This design was run with a modified .lib file in place of the original IHP SG13G2 PDK's. Gate delays, capacitances and power were changed (see the excerpt below), so these are not the results of the original IHP SG13G2. The PDK's .lef, .gds and wire RC files are unchanged.

===== src/rtl/div_pkg.sv =====
// Shared types and constants for the sequential restoring divider.
package div_pkg;

   typedef enum logic [1:0] {IDLE, ITER, FIXUP, DONE} div_state_t;

   localparam int DIV_WIDTH = 8;
   localparam int CNT_W     = $clog2(DIV_WIDTH + 1);

   function automatic logic [DIV_WIDTH-1:0] twos_neg(input logic [DIV_WIDTH-1:0] v);
      return ~v + {{(DIV_WIDTH-1){1'b0}}, 1'b1};
   endfunction

endpackage


===== src/rtl/restore_sub_stage.sv =====
// One restoring-division trial subtract: T = R_shifted - {0,D} at WIDTH+1 bits.
module restore_sub_stage
   import div_pkg::*;
#(
   parameter int WIDTH = DIV_WIDTH
) (
   input  logic [WIDTH:0]   R_shifted,
   input  logic [WIDTH-1:0] D,
   output logic [WIDTH:0]   T,
   output logic             take
);

   // A + ~B + 1; the top bit of the result is the borrow
   assign T    = R_shifted + ~{1'b0, D} + {{WIDTH{1'b0}}, 1'b1};
   assign take = ~T[WIDTH];

endmodule


===== src/rtl/seq_divider_8bit.sv =====
// Sequential restoring divider, one quotient bit per clock, Start/hold handshake.
// Define SIGNED_DIV_EN for two's-complement operands with a sign FIXUP cycle.
module seq_divider_8bit
   import div_pkg::*;
#(
   parameter int WIDTH = DIV_WIDTH
) (
   input  logic             Clk,
   input  logic             Reset,
   input  logic             Start,
   input  logic [WIDTH-1:0] Dividend,
   input  logic [WIDTH-1:0] Divisor,
   output logic [WIDTH-1:0] Quotient,
   output logic [WIDTH-1:0] Remainder,
   output logic             Busy,
   output logic             Done,
   output logic             DivByZero
);

   div_state_t       state, state_next;
   logic [WIDTH-1:0] d, q;
   logic [WIDTH:0]   r;
   logic [CNT_W-1:0] count;
   logic [WIDTH:0]   r_shifted, t, r_step;
   logic [WIDTH-1:0] q_step;
   logic             take, last_step;
`ifdef SIGNED_DIV_EN
   logic             sign_q, sign_r;
`endif

   assign r_shifted = {r[WIDTH-1:0], q[WIDTH-1]};

   restore_sub_stage #(.WIDTH(WIDTH)) u_sub (
      .R_shifted (r_shifted),
      .D         (d),
      .T         (t),
      .take      (take)
   );

   assign r_step    = take ? t : r_shifted;
   assign q_step    = {q[WIDTH-2:0], take};
   assign last_step = (count == CNT_W'(WIDTH - 1));

   always_comb begin
      state_next = state;
      case (state)
         IDLE: begin
            if (Start) state_next = (Divisor == {WIDTH{1'b0}}) ? DONE : ITER;
            else       state_next = IDLE;
         end
         ITER: begin
`ifdef SIGNED_DIV_EN
            if (last_step) state_next = FIXUP;
`else
            if (last_step) state_next = DONE;
`endif
            else           state_next = ITER;
         end
         FIXUP:   state_next = DONE;
         DONE: begin
            if (!Start) state_next = IDLE;
            else        state_next = DONE;
         end
         default: state_next = IDLE;
      endcase
   end

   always_ff @(posedge Clk or posedge Reset) begin
      if (Reset) state <= IDLE;
      else       state <= state_next;
   end

   // Status flags are registered from the next state so they line up with it
   always_ff @(posedge Clk or posedge Reset) begin
      if (Reset) begin
         Busy <= 1'b0;
         Done <= 1'b0;
      end else begin
         Busy <= (state_next == ITER) || (state_next == FIXUP);
         Done <= (state_next == DONE);
      end
   end

   always_ff @(posedge Clk or posedge Reset) begin
      if (Reset) begin
         d         <= {WIDTH{1'b0}};
         q         <= {WIDTH{1'b0}};
         r         <= {(WIDTH+1){1'b0}};
         count     <= {CNT_W{1'b0}};
         Quotient  <= {WIDTH{1'b0}};
         Remainder <= {WIDTH{1'b0}};
         DivByZero <= 1'b0;
`ifdef SIGNED_DIV_EN
         sign_q    <= 1'b0;
         sign_r    <= 1'b0;
`endif
      end else begin
         case (state)
            IDLE: begin
               if (Start) begin
                  r     <= {(WIDTH+1){1'b0}};
                  count <= {CNT_W{1'b0}};
`ifdef SIGNED_DIV_EN
                  d      <= Divisor[WIDTH-1]  ? twos_neg(Divisor)  : Divisor;
                  q      <= Dividend[WIDTH-1] ? twos_neg(Dividend) : Dividend;
                  sign_q <= Dividend[WIDTH-1] ^ Divisor[WIDTH-1];
                  sign_r <= Dividend[WIDTH-1];
`else
                  d <= Divisor;
                  q <= Dividend;
`endif
                  if (Divisor == {WIDTH{1'b0}}) begin
                     Quotient  <= {WIDTH{1'b1}};
                     Remainder <= Dividend;
                     DivByZero <= 1'b1;
                  end else begin
                     Quotient  <= {WIDTH{1'b0}};
                     Remainder <= {WIDTH{1'b0}};
                     DivByZero <= 1'b0;
                  end
               end
            end
            ITER: begin
               q     <= q_step;
               r     <= r_step;
               count <= count + CNT_W'(1);
`ifndef SIGNED_DIV_EN
               if (last_step) begin
                  Quotient  <= q_step;
                  Remainder <= r_step[WIDTH-1:0];
               end
`endif
            end
`ifdef SIGNED_DIV_EN
            // Magnitudes are done; restore signs (truncation toward zero)
            FIXUP: begin
               Quotient  <= sign_q ? twos_neg(q) : q;
               Remainder <= sign_r ? twos_neg(r[WIDTH-1:0]) : r[WIDTH-1:0];
            end
`endif
            DONE: begin
               if (!Start) DivByZero <= 1'b0;
            end
            default: begin
               count <= count;
            end
         endcase
      end
   end

endmodule

===== config.mk =====
export PLATFORM = ihp-sg13g2
export DESIGN_NAME = seq_divider_8bit
export DESIGN_NICKNAME = d
export VERILOG_FILES = /design/src/rtl/div_pkg.sv /design/src/rtl/restore_sub_stage.sv /design/src/rtl/seq_divider_8bit.sv
export SDC_FILE = /design/constraint.sdc
export NUM_CORES = 1
export LEC_CHECK = 0
export ABC_AREA = 1
export BUFFER_PORTS_ARGS = -buffer_cell sg13g2_buf_2
export CAP_MARGIN = 20
export CORE_ASPECT_RATIO = 1.75
export CORE_MARGIN = 22
export CORE_UTILIZATION = 57
export DETAILED_ROUTE_END_ITERATION = 8
export LIB_FILES = /design/modified/sg13g2_stdcell_typ_1p20V_25C.lib
export PLACE_DENSITY = 0.83
export SLEW_MARGIN = 40
export SYNTH_ARGS = -nofsm -noshare
export SYNTH_HDL_FRONTEND = slang
export SYNTH_SLANG_ARGS = --single-unit

===== constraint.sdc =====
create_clock -name Clk -period 2.6 [get_ports Clk]
set_input_delay 0.13 -clock Clk [delete_from_list [all_inputs] [get_ports Clk]]
set_output_delay 0.13 -clock Clk [all_outputs]
set_load 0.02 [all_outputs]

===== ihp-sg13g2_excerpts/config.mk =====
# Some lines of ihp-sg13g2/config.mk
# The design's config.mk overrides what is set with ?=.
export DONT_USE_CELLS += \
sg13g2_lgcp_1 \
sg13g2_sighold \
sg13g2_slgcp_1 \
sg13g2_dfrbp_2
export MIN_ROUTING_LAYER    ?= Metal2
export MAX_ROUTING_LAYER    ?= Metal5

===== ihp-sg13g2_excerpts/tech.lef =====
# Some lines of ihp-sg13g2/lef/sg13g2_tech.lef
LAYER Metal1
  TYPE ROUTING ;
  DIRECTION HORIZONTAL ;
  PITCH 0.42 ;
  WIDTH 0.16 ;
END Metal1
LAYER Metal2
  TYPE ROUTING ;
  DIRECTION VERTICAL ;
  PITCH 0.48 ;
  WIDTH 0.20 ;
END Metal2
LAYER Metal3
  TYPE ROUTING ;
  DIRECTION HORIZONTAL ;
  PITCH 0.42 ;
  WIDTH 0.20 ;
END Metal3
LAYER Metal4
  TYPE ROUTING ;
  DIRECTION VERTICAL ;
  PITCH 0.48 ;
  WIDTH 0.20 ;
END Metal4
LAYER Metal5
  TYPE ROUTING ;
  DIRECTION HORIZONTAL ;
  PITCH 0.42 ;
  WIDTH 0.20 ;
END Metal5
# Some lines of ihp-sg13g2/lef/sg13g2_stdcell.lef
SITE CoreSite
  CLASS CORE ;
  SIZE 0.48 BY 3.78 ;
END CoreSite

===== ihp-sg13g2_excerpts/setRC.tcl =====
# Some lines of ihp-sg13g2/setRC.tcl
# kohm/um and pF/um, for estimates until the routed wires are extracted.
set_layer_rc -layer Metal2 -resistance 2.53519E-03 -capacitance 1.69121E-04
set_layer_rc -layer Metal3 -resistance 1.54329E-03 -capacitance 1.82832E-04
set_layer_rc -layer Metal4 -resistance 6.31424E-04 -capacitance 1.66454E-04
set_layer_rc -layer Metal5 -resistance 6.84051E-04 -capacitance 8.57431E-05
set_wire_rc -signal -resistance 2.07259E-03 -capacitance 1.73072E-04
set_wire_rc -clock -resistance 2.48603E-03 -capacitance 1.44812E-04

===== ihp-sg13g2_excerpts/modified/cells.lib =====
/* Modified .lib (not the original IHP SG13G2 values) */
/* Excerpt of the modified library that the flow read. It holds, for a selection of cell families,
   the type with the most total area after synthesis of run 1. Some cells of the worst setup path
   after synthesis of run 1 are included. Some of that path's arcs have their delay table, with only
   the index points near the path's slews and loads. Of an arc's conditions, only those that set its
   delay on the path are kept. The other tables are samples, cut to their first index points.
   Everything else is left out. */
/* /design/modified/sg13g2_stdcell_typ_1p20V_25C.lib (modified) */
library (sg13g2_stdcell_typ_1p20V_25C) {
  delay_model : table_lookup;
  capacitive_load_unit (1,pf);
  leakage_power_unit : "1pW";
  time_unit : "1ns";
  voltage_unit : "1V";
  nom_voltage : 1.2;
  power_lut_template (POWER_7x7ds1) {
    variable_1 : input_transition_time;
    variable_2 : total_output_net_capacitance;
  }
  lu_table_template (TIMING_DELAY_7x7ds1) {
    variable_1 : input_net_transition;
    variable_2 : total_output_net_capacitance;
  }
  power_lut_template (passive_POWER_7x1ds1) {
    variable_1 : input_transition_time;
  }
  cell (sg13g2_a22oi_1) {
    area : 10.8486;
    cell_leakage_power : 76.3758;
    pin (Y) {
      direction : "output";
      function : "!((A1*A2)+(B1*B2))";
      max_capacitance : 0.3;
      timing () {
        related_pin : "B2";
        timing_sense : negative_unate;
        timing_type : combinational;
        when : "(A1 * !A2)";
        cell_rise (TIMING_DELAY_7x7ds1) {
          index_1 ("0.0186, 0.0966, 0.174, 0.3294");
          index_2 ("0.001, 0.0234, 0.039");
          values ( \
            "0.0562083, 0.208486, 0.312039", \
            "0.088226, 0.249151, 0.353105", \
            "0.10856, 0.287924, 0.392922", \
            "0.136032, 0.356797, 0.471522" \
          );
        }
      }
    }
    pin (A1) {
      direction : "input";
      capacitance : 0.00406573;
    }
    pin (A2) {
      direction : "input";
      capacitance : 0.00405535;
    }
    pin (B1) {
      direction : "input";
      capacitance : 0.00397961;
    }
    pin (B2) {
      direction : "input";
      capacitance : 0.00395016;
    }
  }
  cell (sg13g2_and2_1) {
    area : 9.072;
    cell_leakage_power : 82.566;
    pin (X) {
      direction : "output";
      function : "(A*B)";
      max_capacitance : 0.3;
      timing () {
        related_pin : "A";
        timing_sense : positive_unate;
        timing_type : combinational;
        cell_rise (TIMING_DELAY_7x7ds1) {
          index_1 ("0.0186, 0.0966");
          index_2 ("0.001, 0.0234, 0.039");
          values ( \
            "0.08022, 0.163449, 0.21633", \
            "0.11917, 0.203576, 0.256365" \
          );
        }
      }
    }
    pin (A) {
      direction : "input";
      capacitance : 0.00330533;
    }
    pin (B) {
      direction : "input";
      capacitance : 0.00329696;
    }
  }
  cell (sg13g2_buf_1) {
    area : 7.2576;
    cell_leakage_power : 57.3648;
    pin (X) {
      direction : "output";
      function : "A";
      max_capacitance : 0.3;
    }
    pin (A) {
      direction : "input";
      capacitance : 0.002535;
    }
  }
  cell (sg13g2_buf_8) {
    area : 23.5872;
    pin (X) {
      direction : "output";
      function : "A";
      max_capacitance : 2.4;
      timing () {
        related_pin : "A";
        timing_sense : positive_unate;
        timing_type : combinational;
        cell_fall (TIMING_DELAY_7x7ds1) {
          index_1 ("0.0186, 0.0966");
          index_2 ("0.001, 0.1872");
          values ( \
            "0.0630408, 0.128584", \
            "0.100198, 0.166951" \
          );
        }
      }
    }
    pin (A) {
      direction : "input";
      capacitance : 0.00959367;
    }
  }
  cell (sg13g2_dfrbpq_1) {
    area : 48.9888;
    cell_leakage_power : 367.572;
    pin (Q) {
      direction : "output";
      function : "IQ";
      max_capacitance : 0.3;
      timing () {
        related_pin : "CLK";
        timing_sense : non_unate;
        timing_type : rising_edge;
        cell_rise (TIMING_DELAY_7x7ds1) {
          index_1 ("0.0186, 0.0966");
          index_2 ("0.001, 0.0234");
          values ( \
            "0.173506, 0.245927", \
            "0.21521, 0.288269" \
          );
        }
      }
    }
    pin (CLK) {
      direction : "input";
      capacitance : 0.00326822;
      internal_power () {
        rise_power (passive_POWER_7x1ds1) {
          index_1 ("0.0186, 0.0966");
          values ( \
            "0.00916884, 0.00884821" \
          );
        }
      }
    }
    pin (D) {
      direction : "input";
      capacitance : 0.00167515;
    }
    pin (RESET_B) {
      direction : "input";
      capacitance : 0.00600226;
    }
    ff (IQ,IQN) {
      clear : "RESET_B'";
      clocked_on : "CLK";
      next_state : "D";
    }
  }
  cell (sg13g2_inv_1) {
    area : 5.4432;
    cell_leakage_power : 50.4026;
    pin (Y) {
      direction : "output";
      function : "!(A)";
      max_capacitance : 0.3;
      timing () {
        related_pin : "A";
        timing_sense : negative_unate;
        timing_type : combinational;
        cell_fall (TIMING_DELAY_7x7ds1) {
          index_1 ("0.0186, 0.0966");
          index_2 ("0.001, 0.0234, 0.039");
          values ( \
            "0.0180943, 0.0656549, 0.0970133", \
            "0.0361126, 0.107244, 0.141489" \
          );
        }
      }
      internal_power () {
        related_pin : "A";
        rise_power (POWER_7x7ds1) {
          index_1 ("0.0186, 0.0966");
          index_2 ("0.001, 0.0234");
          values ( \
            "0.00101731, 0.0013082", \
            "0.00101701, 0.00114627" \
          );
        }
      }
    }
    pin (A) {
      direction : "input";
      capacitance : 0.0029248;
    }
  }
  cell (sg13g2_mux2_1) {
    area : 18.144;
    cell_leakage_power : 103.462;
    pin (X) {
      direction : "output";
      function : "(!S*A0)+(S*A1)";
      max_capacitance : 0.3;
      timing () {
        related_pin : "A0";
        timing_sense : positive_unate;
        timing_type : combinational;
        cell_rise (TIMING_DELAY_7x7ds1) {
          index_1 ("0.0186, 0.0966, 0.174");
          index_2 ("0.001, 0.0234, 0.039");
          values ( \
            "0.0754296, 0.142855, 0.185236", \
            "0.109336, 0.177079, 0.219553", \
            "0.13241, 0.201005, 0.243615" \
          );
        }
      }
    }
    pin (A0) {
      direction : "input";
      capacitance : 0.00264152;
    }
    pin (A1) {
      direction : "input";
      capacitance : 0.00274038;
    }
    pin (S) {
      direction : "input";
      capacitance : 0.00479779;
    }
  }
  cell (sg13g2_nand2_1) {
    area : 7.2576;
    cell_leakage_power : 46.31;
    pin (Y) {
      direction : "output";
      function : "!(A*B)";
      max_capacitance : 0.3;
      internal_power () {
        related_pin : "B";
        rise_power (POWER_7x7ds1) {
          index_1 ("0.0186, 0.0966");
          index_2 ("0.001, 0.0234, 0.039");
          values ( \
            "0.00120843, 0.00129983, 0.00128454", \
            "0.00111393, 0.0012155, 0.00121872" \
          );
        }
      }
    }
    pin (A) {
      direction : "input";
      capacitance : 0.00279935;
    }
    pin (B) {
      direction : "input";
      capacitance : 0.00288878;
    }
  }
  cell (sg13g2_nand2_2) {
    area : 10.8864;
    pin (Y) {
      direction : "output";
      function : "!(A*B)";
      max_capacitance : 0.6;
      timing () {
        related_pin : "A";
        timing_sense : negative_unate;
        timing_type : combinational;
        cell_rise (TIMING_DELAY_7x7ds1) {
          index_1 ("0.0186, 0.0966");
          index_2 ("0.001, 0.0468, 0.078");
          values ( \
            "0.0253516, 0.107499, 0.161282", \
            "0.0483252, 0.160396, 0.216045" \
          );
        }
      }
    }
    pin (A) {
      direction : "input";
      capacitance : 0.00542387;
    }
    pin (B) {
      direction : "input";
      capacitance : 0.00554174;
    }
  }
  cell (sg13g2_nor2_1) {
    area : 7.2576;
    cell_leakage_power : 33.9986;
    pin (Y) {
      direction : "output";
      function : "!(A+B)";
      max_capacitance : 0.3;
      timing () {
        related_pin : "A";
        timing_sense : negative_unate;
        timing_type : combinational;
        cell_rise (TIMING_DELAY_7x7ds1) {
          index_1 ("0.0186, 0.0966");
          index_2 ("0.001, 0.0234, 0.039");
          values ( \
            "0.0625024, 0.257646, 0.391417", \
            "0.0977598, 0.30402, 0.43824" \
          );
        }
      }
    }
    pin (A) {
      direction : "input";
      capacitance : 0.00337515;
    }
    pin (B) {
      direction : "input";
      capacitance : 0.00324016;
    }
  }
  cell (sg13g2_o21ai_1) {
    area : 9.072;
    cell_leakage_power : 75.984;
    pin (Y) {
      direction : "output";
      function : "!((A1+A2)*B1)";
      max_capacitance : 0.3;
      timing () {
        related_pin : "A1";
        timing_sense : negative_unate;
        timing_type : combinational;
        cell_rise (TIMING_DELAY_7x7ds1) {
          index_1 ("0.0186, 0.0966");
          index_2 ("0.001, 0.0234");
          values ( \
            "0.0969202, 0.324259", \
            "0.138255, 0.371246" \
          );
        }
      }
    }
    pin (A1) {
      direction : "input";
      capacitance : 0.00404586;
    }
    pin (A2) {
      direction : "input";
      capacitance : 0.00400872;
    }
    pin (B1) {
      direction : "input";
      capacitance : 0.00385156;
    }
  }
  cell (sg13g2_xnor2_1) {
    area : 14.5152;
    cell_leakage_power : 81.8021;
    pin (Y) {
      direction : "output";
      function : "!(A^B)";
      max_capacitance : 0.3;
      timing () {
        related_pin : "A";
        timing_sense : non_unate;
        timing_type : combinational;
        cell_rise (TIMING_DELAY_7x7ds1) {
          index_1 ("0.0186, 0.0966, 0.174");
          index_2 ("0.001, 0.0234, 0.039");
          values ( \
            "0.0592917, 0.203192, 0.301218", \
            "0.0893122, 0.238255, 0.336678", \
            "0.107961, 0.26854, 0.367813" \
          );
        }
      }
    }
    pin (A) {
      direction : "input";
      capacitance : 0.00770185;
    }
    pin (B) {
      direction : "input";
      capacitance : 0.00697098;
    }
  }
}

(results with the modified .lib)
Word-level counts from Yosys, hierarchy flattened. Index checks and enable logic that the tools add are counted.

Bits in registers: 49. Bits in latches: 0. RAM bits: 0. Bits in read-only memories: 0. Input bits: 19. Output and inout bits: 19. Word-level logic and storage cells: 58. Memories kept: 0.

Add/sub/neg operators: 3. Multiply operators: 0. Divide/modulo/power cells: 0. Magnitude comparators: 0. Eq/ne operators: 10. Shifts and indexed selects: 0. Multiplexer cells: 24. Bitwise operators: 2. Reductions and logical operators: 9.

Operator list (count): $mux 8 (9); $pmux 8 s2 (4); $add 9x1->9 const B (1); $add 9x9->9 (1); $not 8->9 (1); $eq 2x2->1 const B (4); $logic_not 8->1 (1); $mux 2 (4); $pmux 2 s4 (1); $pmux 4 s2 (1); $ne 2x2->1 const B (3); $reduce_and 3->1 (2); $add 4x1->4 const B (1); $eq 2x1->1 const B (2); $eq 4x3->1 const B (1); $mux 4 (1); $reduce_and 2->1 (2); $reduce_bool 2->1 (2); $mux 1 (3); $logic_not 2->1 (1); $pmux 1 s2 (1); $logic_or 1x1->1 (1); $not 1->1 (1).

Longest topological paths before layout. Gate-level depths: netlist of run 1.

Depth after elaboration: 6. Depth in mapped cells: 24. Gate-level depth less buffers: 23.

By module. Synthesis of run 1 repeated with hierarchy kept, for this count alone.

Cell total of the unflattened synthesis: 330. Area, all modules: 4849.9 µm².

By module, submodules not included: seq_divider_8bit (times used 1, cells an instance 281, area an instance 4321.9 µm²); restore_sub_stage (times used 1, cells an instance 49, area an instance 528.0 µm²).

Least setup slack after synthesis of run 1. Ideal clock, no wire load.

Kind: reg-to-reg. Start: reg d[0]. End: reg Remainder[2]. Setup time: 0.147 ns. Data arrival time: 1.710 ns. Required time: 2.453 ns. Path slack: 0.743 ns. Stages on the path, launching flop included: 22. Path buffers: 1. Period minus slack after synthesis: 1.857 ns. Path through: dfrbpq_1 nand2_2 a21oi_2 inv_1 nand2_1 nand2_2 nand2_2 nand2_2 nand2_2 nand2_2 nand2_2 nand2_2 nand2_2 nand2_2 nand2_2 nand2_1 nand2_1 nand2_2 buf_8 nand2_1 nand3_1 a22oi_1.

Longest elaborated chain between the ends: 6.

RTL lines: from (decl) (line seq_divider_8bit.sv:21) `logic [WIDTH-1:0] d, q;`; from (signal assigned) (line seq_divider_8bit.sv:86) `d <= {WIDTH{1'b0}};`; from (signal assigned) (line seq_divider_8bit.sv:109) `d <= Divisor;`; $not 8->9 (line restore_sub_stage.sv:14) `assign T = R_shifted + ~{1'b0, D} + {{WIDTH{1'b0}}, 1'b1};`; $add 9x9->9 (line restore_sub_stage.sv:14); $add 9x1->9 (line restore_sub_stage.sv:14); $mux 8 (line seq_divider_8bit.sv:40) `assign r_step = take ? t : r_shifted;`; $mux 8 (line seq_divider_8bit.sv:128) `if (last_step) begin`; $pmux 8 s2 (line seq_divider_8bit.sv:98) `case (state)`; to (signal assigned) (line seq_divider_8bit.sv:114) `Remainder <= Dividend;`; to (signal assigned) (line seq_divider_8bit.sv:118) `Remainder <= {WIDTH{1'b0}};`; to (signal assigned) (line seq_divider_8bit.sv:130) `Remainder <= r_step[WIDTH-1:0];`; to (decl) (line seq_divider_8bit.sv:14) `output logic [WIDTH-1:0] Remainder,`.

Every way passes these cells. The select of a mux whose other input is x is not followed. A chain may end at the register's enable or synchronous reset.

Worst setup path in the final report of run 1.
Start: reg d[0]. End: reg Remainder[3].

The elaborated chain is that of the path after synthesis.

Cells and area after synthesis of run 1, for the excerpt's cell types.
Instances and area: dfrbpq_1 (count 48, area 2351.5 µm²); nand2_1 (count 47, area 341.1 µm²); inv_1 (count 52, area 283.0 µm²); mux2_1 (count 13, area 235.9 µm²); a22oi_1 (count 15, area 162.7 µm²); xnor2_1 (count 11, area 159.7 µm²); o21ai_1 (count 17, area 154.2 µm²); nand2_2 (count 14, area 152.4 µm²); buf_1 (count 7, area 50.8 µm²); buf_8 (count 1, area 23.6 µm²); nor2_1 (count 3, area 21.8 µm²); and2_1 (count 1, area 9.1 µm²); other types (10) (count 51, area 495.3 µm²); all cells (count 280, area 4441.1 µm²).

Worst setup path after synthesis of run 1, arc by arc. Ideal clock, no wire load.

Kind: reg-to-reg. Launch clock arrival: 0.0000 ns.

Arcs: dfrbpq_1 (timing arc CLK -> Q, edges rise -> rise, slew at the input 0.0000 ns, fanout 4, load 0.0174 pF, arc delay 0.2163 ns); nand2_2 (timing arc B -> Y, edges rise -> fall, slew at the input 0.0887 ns, fanout 2, load 0.0155 pF, arc delay 0.1118 ns); a21oi_2 (timing arc A1 -> Y, edges fall -> rise, slew at the input 0.0786 ns, fanout 2, load 0.0101 pF, arc delay 0.1033 ns); inv_1 (timing arc A -> Y, edges rise -> fall, slew at the input 0.0810 ns, fanout 1, load 0.0028 pF, arc delay 0.0377 ns); nand2_1 (timing arc A -> Y, edges fall -> rise, slew at the input 0.0247 ns, fanout 1, load 0.0055 pF, arc delay 0.0467 ns); nand2_2 (timing arc A -> Y, edges rise -> fall, slew at the input 0.0616 ns, fanout 2, load 0.0123 pF, arc delay 0.0829 ns); nand2_2 (timing arc A -> Y, edges fall -> rise, slew at the input 0.0685 ns, fanout 1, load 0.0055 pF, arc delay 0.0500 ns); nand2_2 (timing arc A -> Y, edges rise -> fall, slew at the input 0.0512 ns, fanout 2, load 0.0123 pF, arc delay 0.0786 ns); nand2_2 (timing arc A -> Y, edges fall -> rise, slew at the input 0.0664 ns, fanout 1, load 0.0055 pF, arc delay 0.0493 ns); nand2_2 (timing arc A -> Y, edges rise -> fall, slew at the input 0.0512 ns, fanout 2, load 0.0123 pF, arc delay 0.0786 ns); nand2_2 (timing arc A -> Y, edges fall -> rise, slew at the input 0.0664 ns, fanout 1, load 0.0055 pF, arc delay 0.0493 ns); nand2_2 (timing arc A -> Y, edges rise -> fall, slew at the input 0.0512 ns, fanout 2, load 0.0123 pF, arc delay 0.0786 ns); nand2_2 (timing arc A -> Y, edges fall -> rise, slew at the input 0.0664 ns, fanout 1, load 0.0055 pF, arc delay 0.0493 ns); nand2_2 (timing arc A -> Y, edges rise -> fall, slew at the input 0.0512 ns, fanout 2, load 0.0123 pF, arc delay 0.0786 ns); nand2_2 (timing arc A -> Y, edges fall -> rise, slew at the input 0.0664 ns, fanout 2, load 0.0057 pF, arc delay 0.0497 ns); nand2_1 (timing arc A -> Y, edges rise -> fall, slew at the input 0.0515 ns, fanout 1, load 0.0028 pF, arc delay 0.0592 ns); nand2_1 (timing arc A -> Y, edges fall -> rise, slew at the input 0.0430 ns, fanout 1, load 0.0055 pF, arc delay 0.0540 ns); nand2_2 (timing arc A -> Y, edges rise -> fall, slew at the input 0.0464 ns, fanout 2, load 0.0123 pF, arc delay 0.0767 ns); buf_8 (timing arc A -> X, edges fall -> fall, slew at the input 0.0655 ns, fanout 10, load 0.0302 pF, arc delay 0.0958 ns); nand2_1 (timing arc A -> Y, edges fall -> rise, slew at the input 0.0283 ns, fanout 1, load 0.0030 pF, arc delay 0.0389 ns); nand3_1 (timing arc B -> Y, edges rise -> fall, slew at the input 0.0411 ns, fanout 2, load 0.0076 pF, arc delay 0.1258 ns); a22oi_1 (timing arc B2 -> Y, edges fall -> rise, slew at the input 0.1165 ns, fanout 1, load 0.0017 pF, arc delay 0.0984 ns).

Data arrival time: 1.7097 ns. Required time: 2.4526 ns. Path slack: 0.7428 ns.

(results with the modified .lib)
==> impl_metrics.yaml, run 1 <==
cts:
  cts_sinks: 48
  clockBufferDepth: 2
  cts-root-buf: "buf_4"
  cts_tree: "done"
  cts_made_buffers: 9
  clk_pin_slew_ns: 0.05
  cts.hold.buffers_added: 0
  post_cts_resized: 0
  clock_latency_ns: 0.24
  postCtsSetupRepairBufs: 0
  cts.htree.levels: 3
worst_setup_path:
  critPathArrivalTime_ns: 2.34
  crit_type: "reg -> reg"
  crit_chain: "nand2_2 -> a21oi_2 -> inv_1 -> nand2_1 -> nand2_2 -> nand2_2 -> nand2_2 -> nand2_2 -> nand2_2 -> nand2_2 -> nand2_2 -> nand2_2 -> nand2_2 -> nand2_2 -> nand3_1 -> nand2_2 -> inv_1 -> nand2_1 -> nand3_1 -> a22oi_1"
  slowest_stage: "dfrbpq_1"
  worst-path-buf-inv: 2
  critPathTopFamily: "simple AND/OR/NAND/NOR gates"
  critPathCaptureType: "flip-flop"
  critical_path.max_stage_delay_ns: 0.25
  crit_top_cell: "nand2_2"
  required_ns: 2.68
  critical_path.max_fanout: 7
  setup.worst_path.start_class: "flip-flop"
placement:
  place.gp.congestion: 0.505
  dp_cells: 328
  portBuffers: 37
  dp_slack_ns: 0.395
  hpwlAfterDp_um: 6760
layout:
  num-fill-cells: 409
  antenna_cells: 0
  seq_area_mm2: 0.00235
  drive_above_1_share: 0.196
  nets: 358
  syn_to_final_growth_pct: 12.0
  final_cells: 337
  multi_input_area_mm2: 0.00171
die:
  num_rows: 30
  start_util: 0.591
  io_pins: 38
  n_tap_cell: 0
  die_y_um: 161
  core-area_mm2: 0.00751
  dieArea_mm2: 0.0178
  die_x_um: 111
timing:
  fin_crit_sh: 0.870
  setup_slack_ns: 0.337
  hold_viol_final: 0
  fin_skew_ns: 0.00549
  drv_fanout: 0
  slew_violations: 0
  finalSetupViolations: 0
  setup_tns_ns: 0
  tightest_slew_ns: 0.421
  period_minus_slack_ns: 2.26
  rsz0062_at_grt: "no"
  max_freq_mhz: 442
  max-slew-margin-rel: 0.832
  whs_ns: 0.0890
synth:
  synth_top_area_frac: 0.529
  synth_fp_nets: 299
  ys_seq_elements: 48
  syn_area_mm2: 0.00444
  ys_seq_area_frac: 0.529
  netlist_instances: 280
  synth_area_leaders: "dfrbpq_1 (53%), nand2_1 (7.7%), inv_1 (6.4%), mux2_1 (5.3%), nand3_1 (4.5%)"
  ys_types: 22
  yosysTopAreaCell: "dfrbpq_1"
  yosys_warnings: 1
  syn-mean-instance-area_um2: 15.9
routing:
  drtIter0Drc: 164
  detail-route-antenna-nets: 0
  wire_per_inst_um: 24.5
  vias: 2077
  drtPass1Iterations: 4
  wl_um: 8260
  post-route-drc-count: 0
  vias_per_cell: 6.16
global_routing:
  grt_overflow_total: 0
  antenna_found_initial: 0
  grt_max_degree: 9
  grt_pass1_vias: 1984
  grt.total_usage: 0.0671
  grt_pass1_wl_um: 12800
worst_hold_path:
  hold_class: "in -> reg"
status:
  status: "finished, final reports clean"
flow_run:
  cap_violations: 0
[synth_stat cells]
cell / instances
buf_1: 7
a21oi_1: 6
nor4_1: 2
xnor2_1: 11
and2_1: 1
a22oi_1: 15
o21ai_1: 17
nand3_1: 22
nand2_1: 47
inv_2: 2
nor3_1: 1
xor2_1: 2
nand2_2: 14
mux2_1: 13
buf_8: 1
a21oi_2: 1
a21o_1: 4
dfrbpq_1: 48
inv_1: 52
nor2_1: 3
inv_4: 1
nand2b_1: 10
[cells by family after synthesis]
family	Yosys count	synth area share
multiplexers	13	0.0531
XOR/XNOR	13	0.0425
AND/OR/NAND/NOR	100	0.190
buffers and inverters	63	0.0862
AO/OA/AOI/OAI	43	0.0983
flip-flops	48	0.529
[worst paths after layout]
check | startpoint | end | slack (ns) | cells past startpoint
worst max register to register | d[0] | Remainder[3] | 0.34 | 20
worst min register to register | Quotient[4] | Quotient[4] | 0.34 | 2
worst min-delay path | Divisor[3] | d[3] | 0.09 | 2
max in group asynchronous | Reset | Quotient[1] | 1.68 | 5
min in group asynchronous | Reset | r[3] | 0.16 | 2
worst max-delay path | d[0] | Remainder[3] | 0.34 | 20
[sequential cells by signal, summed over array words and instances (netlist names)]
signal and cells:
count 4, DivByZero 1, Quotient 8, r 8, state 1, q 8
Done 1, d 8, Remainder 8, Busy 1
[per-stage QoR]
step                instance area [µm²]  utilization
global placement                   4840        0.645
CTS                                4980        0.662
floorplan                          4440            -
detailed placement                 4840        0.645
finish                             4980        0.662
global route                       4980        0.662
[area by class of cell]
class | instances | area share
Multi-Input combinational cell | 169 | 0.343
Clock buffer | 9 | 0.0263
Inverter | 55 | 0.0620
Timing Repair Buffer | 56 | 0.0959
Sequential cell | 48 | 0.473
[layout by cell type (no fill, tap or decap)]
cell	n
xor2_1	2
a21oi_1	6
inv_1	52
buf_2	39
o21ai_1	17
nand2b_1	10
a21oi_2	1
a21o_1	4
nor3_1	1
buf_1	17
xnor2_1	11
a22oi_1	15
nand2_1	47
nor2_1	3
dfrbpq_1	48
nand3_1	22
nor4_1	2
nand2_2	14
inv_4	1
buf_4	9
and2_1	1
inv_2	2
mux2_1	13
[metal layers]
metal   GRT usage  wire [µm]  vias up
Metal5          0          0        -
Metal4          0        438        0
Metal3     0.0853       3020       82
Metal2      0.198       4800      952
Metal1          -          -     1043
Power of run 1 is left out: the tool's default activity adds up to more than one toggle a clock period on the data nets, which glitch-free logic cannot reach.
==> run 2, diff against run 1 <==
- clock period: 2.6 -> 2.2 ns (I/O delays scaled with it)
(results with the modified .lib)
==> run 2 against run 1 <==
Critical path depth increased by 2; flip-flop and latch count is the same; worst setup slack worse by 0.20 ns; global-route usage increased by 0.15 points; worst hold slack worse by 0.027 ns; largest cell class unchanged.
==> impl_metrics.yaml, run 2 (same netlist as run 1, synthesis figures left out) <==
worst_setup_path:
  critical_path.max_fanout: 5
  required_ns: 2.29
  critPathCaptureType: "flip-flop"
  r2r_start: "q[7]"
  critPathLaunch: "q[7]"
  setup.worst_path.start_class: "flip-flop"
  slowest_stage: "dfrbpq_2"
  crit_chain: "inv_4 -> nand2_2 -> a21oi_2 -> inv_2 -> nand2_2 -> nand2_2 -> nand2_2 -> nand2_2 -> nand2_2 -> nand2_2 -> nand2_2 -> nand2_2 -> nand2_2 -> nand2_2 -> nand2_2 -> nand2_2 -> nand2_2 -> nand2_2 -> buf_2 -> nand2_1 -> nand3_1 -> a22oi_1"
  critical_path.max_stage_delay_ns: 0.22
  critPathArrivalTime_ns: 2.15
  crit_type: "reg -> reg"
  crit_top_cell: "nand2_2"
global_routing:
  grt_pass1_vias: 2021
  grt_pass1_wl_um: 13000
  grt_overflow_total: 0
  grt.total_usage: 0.0686
  antenna_found_initial: 0
  grt_max_degree: 9
layout:
  mostFrequentLayoutCells: "inv_1 (50), dfrbpq_1 (44), nand2_1 (42)"
  fin_area_mm2: 0.00509
  nets: 368
  antenna_cells: 0
  syn_to_final_growth_pct: 14.7
  final_common_cell: "inv_1"
  drive_above_1_share: 0.222
placement:
  place.gp.congestion: 0.504
  placed_area_mm2: 0.00484
  portBuffers: 37
  hpwlAfterDp_um: 6740
  dp_slack_ns: 0.00633
cts:
  clock_latency_ns: 0.25
  cts.htree.levels: 3
  cts_sinks: 48
  cts_tree: "done"
  cts.hold.buffers_added: 0
  clk_pin_slew_ns: 0.05
  clockBufferDepth: 2
  cts_made_buffers: 9
  cts-root-buf: "buf_4"
routing:
  wire_per_inst_um: 24.5
  wl_metal3_um: 3160
  vias_per_cell: 5.97
  highest_layer: "Metal4"
  post-route-drc-count: 0
  drtPass1Iterations: 4
  wl_um: 8510
  drtIter0Drc: 137
  wl_metal2_um: 4890
  detail-route-antenna-nets: 0
  wl_metal4_um: 462
  vias: 2072
timing:
  max-slew-margin-rel: 0.869
  period_minus_slack_ns: 2.06
  max_freq_mhz: 486
  tightest_slew_ns: 0.328
  setup_tns_ns: 0
  hold_viol_final: 0
  setup_slack_ns: 0.140
  slew_violations: 0
  fin_skew_ns: 0.00504
  drv_fanout: 0
  finalSetupViolations: 0
  fin_crit_sh: 0.936
die:
  num_rows: 30
  n_tap_cell: 0
  die_y_um: 161
  die_x_um: 111
  core-area_mm2: 0.00751
  start_util: 0.591
  io_pins: 38
  dieArea_mm2: 0.0178
worst_hold_path:
  hold_class: "in -> reg"
  hp-start: "Divisor[7]"
status:
  status: "finished, final reports clean"
flow_run:
  cap_violations: 0
[run 2: cell types whose count changed in the layout (fill, tap and decap cells not counted), moves of 2 or more]
cell	change
buf_1	+10
nand2_1	-5
nand2_2	+5
dfrbpq_1	-4
dfrbpq_2	+4
inv_1	-2
[run 2: area by class of cell]
class,count,area (µm²)
clock buffer,9,131
fill,384,2420
inverter,55,316
multi-input combinational,169,1730
sequential,48,2360
timing repair buffer,66,564
[run 2: final timing paths]
path | slack [ns] | to | cells past startpoint
max in group asynchronous | 1.39 | Remainder[4] | 4
min in group asynchronous | 0.19 | count[3] | 2
worst min-delay path | 0.06 | d[7] | 2
worst max-delay path | 0.14 | Remainder[7] | 22
worst max register to register | 0.14 | Remainder[7] | 22
worst min register to register | 0.34 | Remainder[5] | 2
[run 2: worst max-delay path: cells and delay by family, from the launching register on]
family / cells / cell delay, ns
buffers and inverters: 3 / 0.19
AO/OA/AOI/OAI: 2 / 0.24
AND/OR/NAND/NOR: 17 / 1.27
flip-flops: 1 / 0.22
[run 2: what timing repair did]
action                     CTS  global route
setup buffers                0            10
pin swaps                    1             8
gates resized for setup      1            14
setup endpoints to repair    3            17
cloned                       0             0
[run 2: routing by layer]
metal	vias up	global-route usage
Metal2	935	0.199
Metal1	1069	-
Metal4	0	0.000542
Metal3	68	0.0890
Metal5	-	0
[run 2: stage by stage]
step / util / hold WS (ns) / std cells
4_1_cts: 0.662 / 0.0494 / 337
6_report: 0.678 / 0.0616 / 347
3_5_place_dp: 0.644 / 0.318 / 328
3_3_place_gp: 0.644 / 0.313 / 328
2_1_floorplan: - / 0.244 / 280
5_1_grt: 0.678 / 0.0366 / 347
Power of run 2 is left out for the same reason.
==> run 3, diff against run 2 <==
- CORE_UTILIZATION: 57 -> 49
- PLACE_DENSITY: 0.83 -> 0.73
(results with the modified .lib)
==> run 3 against run 2 <==
Maximum frequency increased by 0.35%; global-route usage fell by 0.74 points; count of clock-buffer cells in the layout did not move; worst hold slack better by 0.014 ns; non-clock buffer count rose by 4; cell area grew 0.61%; critical endpoint is now Remainder[3].
==> impl_metrics.yaml, run 3 (same netlist as run 1, synthesis figures left out) <==
worst_hold_path:
  hold_class: "in -> reg"
  holdPathStages: 2
  hp-start: "Divisor[3]"
  hold_end: "d[3]"
layout:
  syn_to_final_growth_pct: 15.4
  multi_input_area_mm2: 0.00173
  drive_above_1_share: 0.222
  num-fill-cells: 505
  nets: 372
  mostFrequentLayoutCells: "inv_1 (50), dfrbpq_1 (44), nand2_1 (40)"
  antenna_cells: 0
  seq_area_mm2: 0.00236
  final_common_cell: "inv_1"
die:
  core-area_mm2: 0.00892
  die_x_um: 116
  num_rows: 33
  dieArea_mm2: 0.0197
  start_util: 0.498
  n_tap_cell: 0
  die_y_um: 170
  io_pins: 38
routing:
  drtIter0Drc: 112
  drtPass1Iterations: 4
  wl_metal4_um: 569
  highest_layer: "Metal4"
  wire_per_inst_um: 24.7
  vias_per_cell: 5.89
  wl_metal2_um: 4910
  wl_um: 8690
  vias: 2069
  detail-route-antenna-nets: 0
  post-route-drc-count: 0
  wl_metal3_um: 3210
global_routing:
  grt_pass1_wl_um: 13000
  grt_max_degree: 9
  grt_pass1_vias: 1962
  grt.total_usage: 0.0612
  antenna_found_initial: 0
  grt_overflow_total: 0
timing:
  fin_crit_sh: 0.933
  max-slew-margin-rel: 0.861
  period_minus_slack_ns: 2.05
  tightest_slew_ns: 0.349
  slew_violations: 0
  fin_skew_ns: 0.00314
  finalSetupViolations: 0
  hold_viol_final: 0
  setup_tns_ns: 0
  drv_fanout: 0
  rsz0062_at_grt: "yes"
  max_freq_mhz: 487
worst_setup_path:
  r2r_start: "q[7]"
  crit_chain: "inv_4 -> nand2_2 -> a21oi_2 -> inv_2 -> nand2_2 -> nand2_2 -> nand2_2 -> nand2_2 -> nand2_2 -> nand2_2 -> nand2_2 -> nand2_2 -> nand2_2 -> nand2_2 -> nand2_2 -> nand2_2 -> nand2_2 -> nand2_2 -> buf_8 -> nand2_2 -> nand3_1 -> a22oi_1"
  critPathArrivalTime_ns: 2.13
  critPathCaptureType: "flip-flop"
  r2r_slack_ns: 0.15
  slowest_stage: "dfrbpq_2"
  critical_path.max_fanout: 7
  r2r_cells: 22
  regToRegEndpoint: "Remainder[3]"
  critical_path.max_stage_delay_ns: 0.23
  crit_type: "reg -> reg"
  required_ns: 2.28
  crit_top_cell: "nand2_2"
  setup.worst_path.start_class: "flip-flop"
cts:
  cts_tree: "done"
  clock_latency_ns: 0.23
  cts-root-buf: "buf_4"
  cts_made_buffers: 9
  clk_pin_slew_ns: 0.05
  cts.hold.buffers_added: 0
  clockBufferDepth: 2
  cts.htree.levels: 3
  cts_sinks: 48
placement:
  hpwlAfterDp_um: 6940
  portBuffers: 37
  place.gp.congestion: 0.514
flow_run:
  cap_violations: 0
status:
  status: "finished, final reports clean"
==> run 3: worst max path at each step <==
stage / to / from / cells after the start
6_report: Remainder[3] / q[7] / 22
5_1_grt: r[1] / d[1] / 23
4_1_cts: Remainder[3] / d[0] / 21
3_5_place_dp: Remainder[3] / d[0] / 21
3_3_place_gp: Remainder[3] / d[0] / 21
2_1_floorplan: Remainder[2] / d[0] / 21
==> run 3: layout make-up <==
| type | count | share of cell area |
|---|---|---|
| repair buffers | 70 | 0.115 |
| clock buffers | 9 | 0.0255 |
| multi-input cells | 169 | 0.338 |
| flip-flops and latches | 48 | 0.460 |
| inverters | 55 | 0.0609 |
==> run 3: timing repair <==
action                                  CTS  global route
resized for setup                         0            14
cloned                                    0             0
setup buffers                             0            14
endpoints found under the setup margin    1            17
pin swaps                                 1             6
==> run 3: critical path: cells and delay by family, from the launching register on <==
kind	cells	cell delay, ns
DFF	1	0.23
and+or+nand+nor	17	1.22
buffers and inverters	3	0.20
AOI/OAI and AO/OA	2	0.25
==> run 3: per-layer routing <==
metal   GRT usage  vias to the layer above
Metal4          0                        0
Metal3     0.0782                       72
Metal5          0                        -
Metal1          -                     1074
Metal2      0.182                      923
==> run 3: metrics by stage <==
stage	worst slack [ns]	util	std cells	area, µm²	hold slack [ns]
5_1_grt	-0.0285	0.575	351	5130	0.0530
2_1_floorplan	0.343	-	280	4440	0.244
6_report	0.147	0.575	351	5130	0.0760
3_3_place_gp	0.0931	0.544	329	4850	0.314
4_1_cts	0.00440	0.558	338	4980	0.0611
3_5_place_dp	0.0188	0.544	329	4850	0.319
Power of run 3 is left out for the same reason.
